### config.mk
export PLATFORM = ihp-sg13g2
export DESIGN_NAME = vend_txn_sequencer
export DESIGN_NICKNAME = d
export VERILOG_FILES = /design/src/rtl/vend_txn_sequencer.sv
export SDC_FILE = /design/constraint.sdc
export NUM_CORES = 1
export LEC_CHECK = 0
export ABC_AREA = 1
export BUFFER_PORTS_ARGS = -buffer_cell sg13g2_buf_2
export CORE_UTILIZATION = 43
export CTS_BUF_LIST = sg13g2_buf_16
export DETAILED_ROUTE_END_ITERATION = 8
export GPL_ROUTABILITY_DRIVEN = 0
export HOLD_SLACK_MARGIN = 0.08
export PLACE_DENSITY = 0.68
export SYNTH_ARGS = -nofsm -noshare
export SYNTH_HDL_FRONTEND = slang
export SYNTH_SLANG_ARGS = --single-unit
export TNS_END_PERCENT = 50
### constraint.sdc
create_clock -name clk_i -period 1.22 [get_ports clk_i]
set_clock_uncertainty 0.05 [all_clocks]
set_input_delay 0 -clock clk_i [delete_from_list [all_inputs] [get_ports clk_i]]
set_output_delay 0 -clock clk_i [all_outputs]
set_load 0.01 [all_outputs]
### src/rtl/vend_txn_sequencer.sv
// Vending machine purchase sequencer: select, coin collection with timeout,
// cancel, single-cycle vend, Rs.5 change pulse train, per-product stock.
module vend_txn_sequencer #(
    parameter int TIMEOUT_CYC = 16,
    parameter int STOCK_INIT  = 4
) (
    input  logic       clk_i,
    input  logic       rst_i,
    input  logic       sel_vld_i,
    input  logic [1:0] sel_i,
    input  logic [1:0] coin_i,
    input  logic       cancel_i,
    input  logic       restock_i,
    output logic [2:0] prd_o,
    output logic       chg_pulse_o,
    output logic [4:0] credit_o,
    output logic       busy_o,
    output logic [2:0] sold_out_o,
    output logic       err_o
);

    localparam logic [1:0] IDLE    = 2'd0;
    localparam logic [1:0] COLLECT = 2'd1;
    localparam logic [1:0] VEND    = 2'd2;
    localparam logic [1:0] CHANGE  = 2'd3;

    localparam logic [3:0] STOCK_RST  = 4'(STOCK_INIT);
    localparam logic [7:0] TIMER_LAST = 8'(TIMEOUT_CYC - 1);

    logic [1:0]      state_q, state_d;
    logic [4:0]      price_q, price_d;
    logic [1:0]      prod_q, prod_d;
    logic [4:0]      credit_q, credit_d;
    logic [7:0]      timer_q, timer_d;
    logic [2:0][3:0] stock_q, stock_d;
    logic [2:0]      prd_q, prd_d;
    logic            chg_q, chg_d;
    logic            err_q, err_d;
    logic            busy_q, busy_d;
    logic [2:0]      soldOut_q, soldOut_d;

    logic [4:0]      coinVal;
    logic            coinValid;
    logic [4:0]      creditNext;

    always_comb begin
        state_d   = state_q;
        price_d   = price_q;
        prod_d    = prod_q;
        credit_d  = credit_q;
        timer_d   = timer_q;
        stock_d   = stock_q;
        err_d     = 1'b0;

        case (coin_i)
            2'b01:   coinVal = 5'd5;
            2'b10:   coinVal = 5'd10;
            default: coinVal = 5'd0;
        endcase
        coinValid  = (coin_i == 2'b01) || (coin_i == 2'b10);
        creditNext = credit_q + coinVal;

        case (state_q)
            IDLE: begin
                if (coin_i != 2'b00) err_d = 1'b1;
                // Restock lands first so a same-cycle select sees the reloaded stock.
                if (restock_i) stock_d = {3{STOCK_RST}};
                if (sel_vld_i) begin
                    if (sel_i == 2'b11) begin
                        err_d = 1'b1;
                    end else if (stock_d[sel_i] == 4'd0) begin
                        err_d = 1'b1;
                    end else begin
                        case (sel_i)
                            2'b00:   price_d = 5'd5;
                            2'b01:   price_d = 5'd10;
                            default: price_d = 5'd15;
                        endcase
                        prod_d   = sel_i;
                        credit_d = 5'd0;
                        timer_d  = 8'd0;
                        state_d  = COLLECT;
                    end
                end
            end
            COLLECT: begin
                if (coin_i == 2'b11) err_d = 1'b1;
                credit_d = creditNext;
                timer_d  = coinValid ? 8'd0 : timer_q + 8'd1;
                // A refund of zero has nothing to pay out, so skip CHANGE entirely.
                if (cancel_i) begin
                    state_d = (creditNext == 5'd0) ? IDLE : CHANGE;
                end else if (creditNext >= price_q) begin
                    state_d = VEND;
                end else if (!coinValid && timer_q == TIMER_LAST) begin
                    state_d = (creditNext == 5'd0) ? IDLE : CHANGE;
                end
            end
            VEND: begin
                if (coin_i != 2'b00) err_d = 1'b1;
                stock_d[prod_q] = stock_q[prod_q] - 4'd1;
                credit_d = credit_q - price_q;
                state_d  = (credit_d != 5'd0) ? CHANGE : IDLE;
            end
            default: begin
                if (coin_i != 2'b00) err_d = 1'b1;
                credit_d = credit_q - 5'd5;
                state_d  = (credit_d == 5'd0) ? IDLE : CHANGE;
            end
        endcase

        // Output registers follow the next state so pulses line up with it.
        prd_d     = (state_d == VEND) ? 3'(3'b001 << prod_q) : 3'b000;
        chg_d     = (state_d == CHANGE);
        busy_d    = (state_d != IDLE);
        soldOut_d = {stock_d[2] == 4'd0, stock_d[1] == 4'd0, stock_d[0] == 4'd0};
    end

    always_ff @(posedge clk_i) begin
        if (!rst_i) begin
            state_q   <= IDLE;
            price_q   <= 5'd0;
            prod_q    <= 2'd0;
            credit_q  <= 5'd0;
            timer_q   <= 8'd0;
            stock_q   <= {3{STOCK_RST}};
            prd_q     <= 3'b000;
            chg_q     <= 1'b0;
            err_q     <= 1'b0;
            busy_q    <= 1'b0;
            soldOut_q <= 3'b000;
        end else begin
            state_q   <= state_d;
            price_q   <= price_d;
            prod_q    <= prod_d;
            credit_q  <= credit_d;
            timer_q   <= timer_d;
            stock_q   <= stock_d;
            prd_q     <= prd_d;
            chg_q     <= chg_d;
            err_q     <= err_d;
            busy_q    <= busy_d;
            soldOut_q <= soldOut_d;
        end
    end

    assign prd_o       = prd_q;
    assign chg_pulse_o = chg_q;
    assign credit_o    = credit_q;
    assign busy_o      = busy_q;
    assign sold_out_o  = soldOut_q;
    assign err_o       = err_q;

endmodule

; ---- Yosys cells after proc, flatten, opt, wreduce, memory -nomap -nowiden
; Cells that the tools add are included.
[op_classes]
n_addsub = 5
magnitude_cmp = 4
eq_ne = 13
n_shift = 1
n_mux = 37
bitwise = 2
reduce_logical = 20
[op_table]
columns = operator, count
row1 = $mux W8, 4
row2 = $mux W12, 2
row3 = $pmux W12 S2, 1
row4 = $mux W2, 9
row5 = $bmux W4 S2, 2
row6 = $logic_not A4 Y1, 4
row7 = $pmux W4 S2, 2
row8 = $pmux W8 S2, 1
row9 = $mux W5, 3
row10 = $pmux W5 S3, 1
row11 = $bwmux W12, 1
row12 = $eq A2 B2 Y1 const B, 6
row13 = $mux W4, 3
row14 = $logic_not A5 Y1, 2
row15 = $add A8 B1 Y8 const B, 1
row16 = $demux W4 S2, 1
row17 = $eq A8 B4 Y1 const B, 1
row18 = $reduce_and A4 Y1, 2
row19 = $eq A2 B1 Y1 const B, 3
row20 = $lt A2 B3 Y1 const B, 2
row21 = $ne A2 B2 Y1 const B, 3
row22 = $pmux W2 S3, 1
row23 = $reduce_bool A2 Y1, 3
row24 = $add A5 B5 Y5, 1
row25 = other kinds (16), 23
[totals]
ff_bits = 43
inputBits = 9
word_cells = 95

; ---- Depth between registers and ports, before layout
; Gate-level depths: netlist of run 1.
[logic_depth]
ltp_word = 11
mapped_depth = 19

; ---- Worst setup path before layout of run 1
; No wires, ideal clock.
[synth_path]
kind = reg2reg
startpoint = register credit_q[1], in the netlist credit_o[1]
endpoint = register prd_q[1], in the netlist prd_o[1]
t_arrival_ps = 1219
required_ps = 1039
slack_ps = -180
path_stages_with_launch = 13
path_buffers = 1
period_less_slack_ps = 1400
cell_sequence = dfrbpq_1 -> buf_16 -> xnor2_1 -> a21oi_2 -> inv_2 -> a21oi_2 -> nand2b_1 -> nand3_1 -> nor2b_1 -> nand3_1 -> nor2_2 -> nand2_2 -> nor3_1
[synth_via]
elab_chain_cells = 9
word_cells_on_any_way = 16
cone_classes = 3 x add/sub / 1 x order compare / 1 x eq/ne / 7 x mux / 4 x reduce/logical
[synth_rtl]
columns = element, line
row1 = from (decl), 33  ; logic [4:0] credit_q, credit_d;
row2 = from (signal assigned), 136  ; credit_q <= credit_d;
row3 = branches (longest 6 deep; another with $add A5 B5 Y5), --
row4 = $pmux W2 S3 (*), 63  ; case (state_q)
row5 = $eq A2 B2 Y1 (*), 113  ; prd_d = (state_d == VEND) ? 3'(3'b001 << prod_q) : 3'b000;
row6 = $reduce_and A2 Y1 (no line) (*), --
row7 = to (signal assigned), 139  ; prd_q <= prd_d;
row8 = to (decl), 36  ; logic [2:0] prd_q, prd_d;
; Every way passes the cells marked *.
; A chain may end at the register's enable or synchronous reset.

; ---- Final worst setup path of run 1
[layout_path]
startpoint = register credit_q[0], in the netlist credit_o[0]
endpoint = register prd_q[0], in the netlist prd_o[0]
; The elaborated chain is that of the path after synthesis.

==> results of run 1 <==
==> area by class of cell <==
| type | instances | area, um^2 |
|---|---|---|
| Clock buffer | 9 | 408 |
| Clock inverter | 7 | 38.1 |
| Fill cell | 567 | 3730 |
| Inverter | 53 | 318 |
| Multi-Input combinational cell | 260 | 2600 |
| Sequential cell | 40 | 1970 |
| Tie cell | 40 | 290 |
| Timing Repair Buffer | 150 | 1230 |
==> critical path, stage by stage, from the launching register on <==
cell and delay, ns:
dfrbpq_2 0.19, nand3_1 0.14, nand2_2 0.08, xnor2_1 0.14
buf_1 0.10, o21ai_1 0.11, nand2_2 0.07, nand2_2 0.03
a21oi_2 0.07, nand2_2 0.04, nand2b_2 0.05, nand2_2 0.05
nand2_2 0.09, nor3_2 0.11
==> synthesized netlist by cell type <==
cell type	count
and2_1	6
inv_4	1
nand2b_2	1
buf_1	2
nor2b_1	8
a22oi_1	2
nand2_2	15
a21o_1	2
dfrbpq_1	40
nor2_2	3
a21oi_2	5
inv_1	47
buf_16	1
nand2b_1	7
tiehi	1
o21ai_1	22
xor2_1	1
nand3_1	20
nor4_1	3
nor2_1	42
a21oi_1	35
xnor2_1	9
nand2_1	57
nor3_1	16
a221oi_1	5
inv_2	5
nand3b_1	1
==> through the flow <==
| stage | cell area, um^2 | TNS (ns) |
|---|---|---|
| floorplan | 4960 | -0.872 |
| global placement | 5950 | -1.73 |
| detailed placement | 5950 | -3.50 |
| CTS | 6700 | -2.35 |
| global route | 6850 | -5.52 |
| finish | 6850 | -2.66 |
==> routing by layer <==
| metal | track usage | routed length [um] | part of all wire | up-vias |
|---|---|---|---|---|
| Metal2 | 0.208 | 6060 | 0.58 | 1247 |
| Metal3 | 0.104 | 3920 | 0.37 | 84 |
| Metal4 | 0 | 497 | 0.047 | 2 |
| Metal5 | 0 | 7 | 0.00067 | - |
| Metal1 | - | - | - | 1553 |
==> cell families (layout without fill, tap and decap cells) <==
logic type / count (synthesis) / in the layout / synth area share
AO/OA/AOI/OAI: 71 / 71 / 0.152
XOR/XNOR: 10 / 10 / 0.0310
buffers and inverters: 56 / 219 / 0.0776
flip-flops: 40 / 40 / 0.419
other: 1 / 40 / 0.00155
AND/OR/NAND/NOR: 179 / 179 / 0.319
==> where the power goes <==
group / switching (mW) / internal (mW)
clock network: 0.459 / 1.09
registers: 0.0985 / 2.08
logic: 1.39 / 1.06
==> registers in the layout (all words and copies together) (netlist names) <==
name	flops
stock_q	12
timer_q	8
credit_o	5
prd_o	3
sold_out_o	3
price_q	2
prod_q	2
state_q	2
busy_o	1
chg_pulse_o	1
err_o	1
==> cells in the final DEF, fill, tap and decap left out, drive strengths merged <==
| cell | instances |
|---|---|
| buf | 156 |
| nand2 | 72 |
| inv | 60 |
| nor2 | 45 |
| tiehi | 40 |
| dfrbpq | 40 |
| a21oi | 40 |
| o21ai | 22 |
| nand3 | 20 |
| nor3 | 16 |
| xnor2 | 9 |
| nor2b | 8 |
| nand2b | 8 |
| and2 | 6 |
| a221oi | 5 |
| nor4 | 3 |
| a22oi | 2 |
| a21o | 2 |
| dlygate4sd3 | 2 |
| xor2 | 1 |
| nand3b | 1 |
| dlygate4sd2 | 1 |
==> worst max-delay path by stage <==
stage / cells past startpoint / to / slack, ns / startpoint
floorplan: 12 / prd_o[1] / -0.13 / credit_o[1]
global placement: 14 / chg_pulse_o / -0.15 / credit_o[0]
detailed placement: 12 / prd_o[0] / -0.26 / credit_o[0]
CTS: 13 / prd_o[0] / -0.22 / credit_o[0]
global route: 13 / prd_o[0] / -0.36 / credit_o[0]
finish: 13 / prd_o[0] / -0.24 / credit_o[0]
==> what timing repair did <==
item | in CTS | in global routing
endpoints found under the hold margin | 3 | 0
hold buffers | 3 | 0
endpoints found under the setup margin | 34 | 37
setup buffers | 8 | 6
resized for setup | 42 | 33
pin swaps | 20 | 20
==> qor.txt, run 1 <==
H-tree depth - 3
Maxcap violations - 0
PwrDens - 902 nW/um^2
Top Ports - 23
Crit path time final - 1.46 ns
Global-route wire length before repair - 16400 um
Area leader, netlist - dfrbpq_1
Lkg Pwr - 272 nW
Die X - 139 um
Yosys cell types - 27
Placed Cells - 527
Starting Density - 0.442
Fin. max-slew vios - 0
CP endpoint kind - flip-flop
Max clock buf depth - 2
Core Area - 10600 um^2
CTS Root Cell - buf_16
Share of cells above drive strength 1 - 0.256
Reg-to-Reg Start - credit_o[0]
Max-fanout violation count - 0
WL per Instance - 18.8 um
Count of clock tree sinks - 40
Routed Antenna Nets - 0
Worst hold endpoint - err_o
Arr. time, crit path - 1.44 ns
Hold crit path type - in -> reg
RSZ-0062 raised after global routing - yes
Register bit count reported by yosys - 40
Slew @ Worst Pin - 0.239 ns
# DRC - 0
Status - finished with violations
Diode count - 0
DRT Wirelength - 10500 um
DR pass1 iterations - 4
GRT Total Usage - 0.0745
Via/cell ratio - 5.16
Synth top area share - 0.419
Post-DP HPWL - 7870 um
Grt total ovfl - 0
Clock Latency Late Sink - 0.16 ns
Pre-CTS WS - -0.255 ns
Drt initial violations - 185
Mapped Avg Cell Area - 13.1 um^2
Crit Reg-Reg Endpoint - prd_o[0]
Worst Setup Slack, final - -0.241 ns
N_taps - 0
Tot Pwr - 6.18 mW
Final core occ - 0.647
Worst vdd ir - 11200 uV
Die Area - 19400 um^2
CTS clk-pin slew, worst paths - 0.02 ns
Sequential-to-total area share from yosys stat - 0.419
Core Rows - 27
Max Clk Rate - 685 MHz
Fin crit share - 1.20
Largest net degree at the start of global routing - 9
Top post-synthesis cells by area - dfrbpq_1 42%, nand2_1 8.8%, a21oi_1 6.8%, nor2_1 6.5%, inv_1 5.5%
Flop-to-flop setup slack - -0.24 ns
Failing checks - setup timing
Final Hold Fails - 0
Slew headroom - 0.905
Total CTS buffers - 9
Worst path required time - 1.20 ns
Max FO, Critical Path - 5
Synthesized area - 4680 um^2
Synthesis Warnings - 1
Cells after Synth - 357
Setup crit start kind - flip-flop
Reg2reg path depth - 13
Final setup vio count - 26
Vias - 2886
Hold Path Cell Cnt - 4
Vias in the first global route - 2779
Area grow syn2layout - 46.5%
Critical path type - reg -> reg
Initial antenna violation count - 0
Fin nets - 563
Die height - 139 um
CTS tree - done
Fin cells - 559
Worst Min Path Start - sel_vld_i
Hold Worst Slack - 0.0951 ns
IO buf count - 22
Power figures use the tool's default switching activity.
==> inputs of run 2 (changes only) <==
Settings changed: CTS_BUF_LIST sg13g2_buf_16 to sg13g2_buf_8.
==> run 2 against run 1 <==
Against the previous run: the run still ends with setup timing unresolved; register-to-register slack hardly changed; global-route usage fell by 0.21 points; critical path depth grew 2; non-clock buffer count up 4; power shrank 9.8%; sequential share of layout area increased by 0.68 points; first-iteration DRC count fell by 2.2%; worst hold slack worse by 0.011 ns; final cell count increased by 0.72%.
==> qor.txt, run 2 (synthesized netlist as in run 1, its figures left out) <==
Status - finished with violations
Failing checks - setup timing
Drt initial violations - 181 (-2.2%)
Die height - 139 um (unchanged)
Initial antenna violation count - 0 (unchanged)
CTS clk-pin slew, worst paths - 0.03 ns (about the same)
Count of clock tree sinks - 40 (unchanged)
Largest net degree at the start of global routing - 9 (unchanged)
Fin crit share - 1.20 (+0.00195)
PwrDens - 832 nW/um^2 (-7.8%)
Max Clk Rate - 684 MHz (-0.16%)
Top Ports - 23 (unchanged)
Commonest non-fill, non-tap cell in the layout - buf_1
Fin. max-slew vios - 0 (unchanged)
IO buf count - 22 (unchanged)
Reg-to-Reg Start - credit_o[0]
Grt total ovfl - 0 (unchanged)
Sequential Area - 1980 um^2 (+0.18%)
Lkg Pwr - 273 nW (+0.37%)
Total CTS buffers - 9 (unchanged)
Biggest register - stock_q
Crit path time final - 1.46 ns (+0.00238 ns)
GRT Total Usage - 0.0724 (-0.00213)
Hold Worst Slack - 0.0838 ns (-0.0113 ns)
DR pass1 iterations - 4 (unchanged)
Metal4 wire len - 430 um (-13%)
Fin nets - 567 (+0.71%)
Diode count - 0 (unchanged)
DP Area - 5950 um^2 (unchanged)
Max FO, Critical Path - 5 (unchanged)
CTS Root Cell - buf_8
Final setup vio count - 27 (+3.8%)
Max-fanout violation count - 0 (unchanged)
Core Rows - 27 (unchanged)
Final Hold Fails - 0 (unchanged)
Worst-path cell chain - nand3_1 > buf_1 > a21oi_2 > nand2_2 > nand2_2 > nand3_1 > nor2_2 > nand2_2 > nand2_2 > a21oi_2 > nand2_2 > nand2_2 > nand2_2 > nand2_2 > nor3_2
Maxcap violations - 0 (unchanged)
CP max stage cell - dfrbpq_2
Worst Setup Slack, final - -0.243 ns (-0.00238 ns)
Most frequent cells in the layout - 113 x buf_1, 45 x inv_1, 40 x tiehi
Worst path bufs/invs - 1 (unchanged)
Sw Ratio - 0.333 (+0.0181)
Slew @ Worst Pin - 0.234 ns (-0.00528 ns)
Worst hold endpoint - err_o
Die X - 139 um (unchanged)
Hold crit path type - in -> reg
Arr. time, crit path - 1.45 ns (about the same)
Area grow syn2layout - 43.4%
Setup crit start kind - flip-flop
Family with the most delay on the worst path - simple AND/OR/NAND/NOR gates
Die Area - 19400 um^2 (unchanged)
CTS tree - done
WL per Instance - 18.4 um (-2.1%)
CP most frequent cell - nand2_2
Max clock buf depth - 2 (unchanged)
Via/cell ratio - 5.13 (-0.64%)
N_taps - 0 (unchanged)
Routed Antenna Nets - 0 (unchanged)
Worst path required time - 1.21 ns (about the same)
Detail Route Metal3 WL - 3930 um (+0.15%)
Setup TNS - -2.68 ns (-0.0247 ns)
DRT Wirelength - 10300 um (-1.4%)
Critical path type - reg -> reg
Reg power frac - 0.391 (+0.038)
Reg2reg path depth - 15 (+2)
Internal power - 3.72 mW (-12%)
Final instance area - 6710 um^2 (-2.1%)
Hold Path Cell Cnt - 4 (unchanged)
Vias in the first global route - 2746 (-1.2%)
Critical path's largest stage delay - 0.19 ns (about the same)
Vias - 2888 (+0.069%)
Clock Latency Late Sink - 0.17 ns (about the same)
RSZ-0062 raised after global routing - yes
P_sw - 1.86 mW (-4.6%)
Worst Min Path Start - sel_vld_i
WL Metal2 - 5980 um (-1.3%)
Worst vdd ir - 7740 uV (-31%)
Share of cells above drive strength 1 - 0.266 (+0.0106)
Area of the multi-input gates - 2610 um^2 (+0.42%)
Slew headroom - 0.907 (+0.00211)
CP endpoint kind - flip-flop
Crit Reg-Reg Endpoint - prd_o[0]
Max FFs per register - 12 (unchanged)
Starting Density - 0.442 (unchanged)
Power share of the combinational group - 0.442 (+0.045)
# DRC - 0 (unchanged)
Global-route wire length before repair - 16000 um (-2.3%)
H-tree depth - 3 (unchanged)
Flop-to-flop setup slack - -0.24 ns (about the same)
Post-DP HPWL - 7870 um (unchanged)
Filler cells - 594 (+4.8%)
Clock power frac - 0.167 (-0.083)
Core Area - 10600 um^2 (unchanged)
[run 2: cell count changes in the layout (fill, tap and decap cells not counted), sizes merged]
| cell | previous run | this run |
|---|---|---|
| dlygate4sd3 | 2 | 1 |
| dlygate4sd2 | 1 | 2 |
| buf | 156 | 160 |
[run 2: worst max path at each step]
stage	start	endpoint	slack [ns]	depth (start not counted)
finish	credit_o[0]	prd_o[0]	-0.24	15
global route	credit_o[0]	prd_o[0]	-0.36	13
CTS	credit_o[0]	prd_o[0]	-0.23	13
detailed placement	credit_o[0]	prd_o[0]	-0.26	12
global placement	credit_o[0]	chg_pulse_o	-0.15	14
floorplan	credit_o[1]	prd_o[1]	-0.13	12
[run 2: power by group through the flow]
| stage | Sequential [mW] | Clock (mW) | Combinational [mW] |
|---|---|---|---|
| floorplan | 2.22 | 0 | 1.30 |
| global placement | 2.17 | 0 | 2.08 |
| detailed placement | 2.18 | 0 | 2.12 |
| CTS | 2.18 | 0.959 | 2.28 |
| global route | 2.20 | 1.01 | 2.73 |
| finish | 2.18 | 0.931 | 2.46 |
[run 2: cell type report]
cell class,count,area share
Multi-Input combinational cell,260,0.389
Sequential cell,40,0.295
Timing Repair Buffer,154,0.188
Inverter,53,0.0482
Tie cell,40,0.0433
Clock buffer,9,0.0317
Clock inverter,7,0.00568
[run 2: worst register-to-register path, delay by kind of cell (launching register included)]
kind                   cells  stage delay [ns]
and+or+nand+nor           12             0.84
DFF                        1             0.19
AOI/OAI and AO/OA          2             0.13
buffers and inverters      1             0.11
[run 2: through the flow]
stage | setup slack, ns | utilization | instances | power [mW]
final | -0.243 | 0.634 | 563 | 5.58
after global routing | -0.360 | 0.634 | 563 | 5.94
after CTS | -0.226 | 0.611 | 552 | 5.42
after detailed placement | -0.255 | 0.562 | 527 | 4.30
after global placement | -0.152 | 0.562 | 527 | 4.25
after floorplan | -0.133 | - | 396 | 3.52
[run 2: routing by layer]
metal | part of all wire | global-route usage
Metal5 | 0 | 0
Metal4 | 0.042 | 0.000965
Metal3 | 0.38 | 0.102
Metal2 | 0.58 | 0.199
[run 2: what timing repair did]
| item | in CTS | in global routing |
|---|---|---|
| cloned | 0 | 0 |
| resized for setup | 35 | 49 |
| setup endpoints to repair | 32 | 37 |
| endpoints found under the hold margin | 5 | 0 |
| hold buffers | 3 | 0 |
| setup buffers | 7 | 14 |
| pin swaps | 15 | 27 |
==> inputs of run 3 (changes only) <==
Settings changed: CORE_UTILIZATION 43 to 55, PLACE_DENSITY 0.68 to 0.83.
==> run 3 against run 2 <==
Against the previous run: the flow still finishes with violations (setup timing); register-to-register slack got worse by 0.07 ns; power increased by 2.6%; highest routed layer is now Metal5; die area is 17% lower; non-clock buffer count decreased by 11; largest power group unchanged; critical path depth stayed put; combinational power up 5%; worst hold slack gained 0.033 ns; final cell count shrank 2.0%; sequential power about the same; routed wire length grew 17%.
==> qor.txt, run 3 (synthesized netlist as in run 1, its figures left out) <==
Status - finished with violations
Failing checks - setup timing
Fin crit share - 1.25 (+0.0550)
Worst-path cell chain - nand3_1 > nand2_2 > xnor2_1 > nand2_2 > nand2_2 > nand2_2 > nand2_2 > nand2_2 > a21oi_2 > nand2_2 > nand2_2 > nand2_2 > nand2_2 > nand2_2 > nand2_1
Max FFs per register - 12 (unchanged)
Largest net degree at the start of global routing - 9 (unchanged)
Via/cell ratio - 5.80 (+13%)
WL per Instance - 21.9 um (+19%)
Detail Route Metal3 WL - 4180 um (+6.4%)
Diode count - 0 (unchanged)
Final setup vio count - 31 (+15%)
Total CTS buffers - 9 (unchanged)
DP Area - 5890 um^2 (-0.95%)
Hold Path Cell Cnt - 4 (unchanged)
PwrDens - 862 nW/um^2 (+3.7%)
GRT Total Usage - 0.0989 (+0.0265)
Critical path type - reg -> reg
Reg power frac - 0.384 (-0.007)
WL Metal2 - 6210 um (+3.8%)
Reg2reg path depth - 15 (unchanged)
Grt total ovfl - 0 (unchanged)
GR Util Metal3 - 0.126 (+0.0240)
Initial antenna violation count - 0 (unchanged)
Die height - 127 um (-8.7%)
Commonest non-fill, non-tap cell in the layout - buf_1
Worst Setup Slack, final - -0.310 ns (-0.0671 ns)
CP most frequent cell - nand2_2
Setup crit start kind - flip-flop
Final instance area - 6640 um^2 (-1.1%)
Reg-to-Reg Start - credit_o[0]
Die X - 127 um (-8.7%)
Lkg Pwr - 155 nW (-43%)
DRT Wirelength - 12100 um (+17%)
Hold Worst Slack - 0.117 ns (+0.0332 ns)
Routed Antenna Nets - 0 (unchanged)
Top Usage Layer GRT - Metal2
RSZ-0062 raised after global routing - yes
Crit Reg-Reg Endpoint - busy_o
Top Ports - 23 (unchanged)
Global-route wire length before repair - 17700 um (+11%)
Drt initial violations - 244 (+35%)
Arr. time, crit path - 1.53 ns (+0.08 ns)
Worst path bufs/invs - 0 (-1)
GR Util Metal2 - 0.289 (+0.0897)
Fin nets - 556 (-1.9%)
N_taps - 0 (unchanged)
Maxcap violations - 0 (unchanged)
Crit path time final - 1.53 ns (+0.0671 ns)
Max clock buf depth - 2 (unchanged)
CP endpoint kind - flip-flop
# DRC - 0 (unchanged)
Biggest register - stock_q
Die Area - 16200 um^2 (-17%)
Metal4 wire len - 1660 um (+290%)
Max-fanout violation count - 0 (unchanged)
Share of cells above drive strength 1 - 0.274 (+0.00712)
Starting Density - 0.562 (+0.120)
Worst vdd ir - 12700 uV (+64%)
Clock Latency Late Sink - 0.17 ns (about the same)
Fin. max-slew vios - 0 (unchanged)
CP max stage cell - dfrbpq_2
Most frequent cells in the layout - 101 x buf_1, 44 x inv_1, 40 x tiehi
Flop-to-flop setup slack - -0.31 ns (-0.07 ns)
Vias in the first global route - 2899 (+5.6%)
Tot Pwr - 5.72 mW (+2.6%)
Area grow syn2layout - 41.9%
Metal4 usage in global routing - 0.00178 (+0.000817)
Power share of the combinational group - 0.453 (+0.011)
Max FO, Critical Path - 5 (unchanged)
Worst Min Path Start - coin_i[1]
P_sw - 2.02 mW (+8.5%)
Worst hold endpoint - err_o
CTS Root Cell - buf_8
Internal power - 3.70 mW (-0.43%)
Critical path's largest stage delay - 0.19 ns (about the same)
Slew @ Worst Pin - 0.234 ns (+0.0000107 ns)
CTS tree - done
Core Rows - 24 (-11%)
Core Area - 8320 um^2 (-21%)
Worst path required time - 1.22 ns (about the same)
CTS clk-pin slew, worst paths - 0.03 ns (about the same)
Final Hold Fails - 0 (unchanged)
Hold crit path type - in -> reg
Family with the most delay on the worst path - simple AND/OR/NAND/NOR gates
Final core occ - 0.798 (+0.164)
Count of clock tree sinks - 40 (unchanged)
IO buf count - 22 (unchanged)
Slew headroom - 0.907 (about the same)
Max Clk Rate - 654 MHz (-4.4%)
Vias - 3200 (+11%)
Clock power frac - 0.162 (-0.005)
Post-DP HPWL - 7920 um (+0.52%)
DR pass1 iterations - 5 (+1)
H-tree depth - 3 (unchanged)
Sw Ratio - 0.352 (+0.0194)
run 3: cell count changes in the layout (fill, tap and decap cells not counted), sizes merged:
cell | before | now
dlygate4sd2 | 2 | 0
buf | 160 | 147
dlygate4sd3 | 1 | 5
run 3: what timing repair did:
action                     4_1_cts  5_1_grt
hold buffers                     5        0
setup endpoints to repair       35       38
resized for setup               29       54
gates cloned                     0        0
setup buffers                   11       11
hold endpoints to repair         6        0
pin swaps                       20       32
run 3: power groups by stage:
stage | logic, mW | registers [mW] | clock network, mW
6_report | 2.59 | 2.20 | 0.928
5_1_grt | 2.82 | 2.21 | 0.994
4_1_cts | 2.30 | 2.18 | 0.940
3_5_place_dp | 2.16 | 2.19 | 0
3_3_place_gp | 2.08 | 2.17 | 0
2_1_floorplan | 1.30 | 2.22 | 0
run 3: worst max path at each step:
stage / from / end / cells after the start
after detailed placement: credit_o[0] / prd_o[0] / 13
after floorplan: credit_o[1] / prd_o[1] / 12
after CTS: credit_o[0] / prd_o[0] / 13
final: credit_o[0] / busy_o / 15
after global placement: credit_o[0] / chg_pulse_o / 13
after global routing: credit_o[0] / busy_o / 13
run 3: routing by layer:
metal / up-vias / part of all wire
Metal1: 1544 / -
Metal2: 1407 / 0.51
Metal3: 242 / 0.35
Metal4: 7 / 0.14
Metal5: - / 0.0022
run 3: layout make-up:
class                   count  area [um^2]
repair buffers            143         1200
clock buffers               9          212
multi-input cells         260         2600
clock inverters             7         38.1
tie cells                  40          290
fillers                   331         1680
flip-flops and latches     40         1980
inverters                  53          321
run 3: tightest hold or removal path, stage by stage:
cell and delay (ns):
buf_2 0.08, buf_1 0.07, o21ai_1 0.09, a21oi_1 0.05
run 3: stage by stage:
stage	setup slack, ns	instances	setup TNS, ns
after floorplan	-0.133	396	-0.872
after global placement	-0.174	518	-2.13
after detailed placement	-0.237	518	-3.40
after CTS	-0.214	548	-2.82
after global routing	-0.425	552	-7.23
final	-0.310	552	-4.41
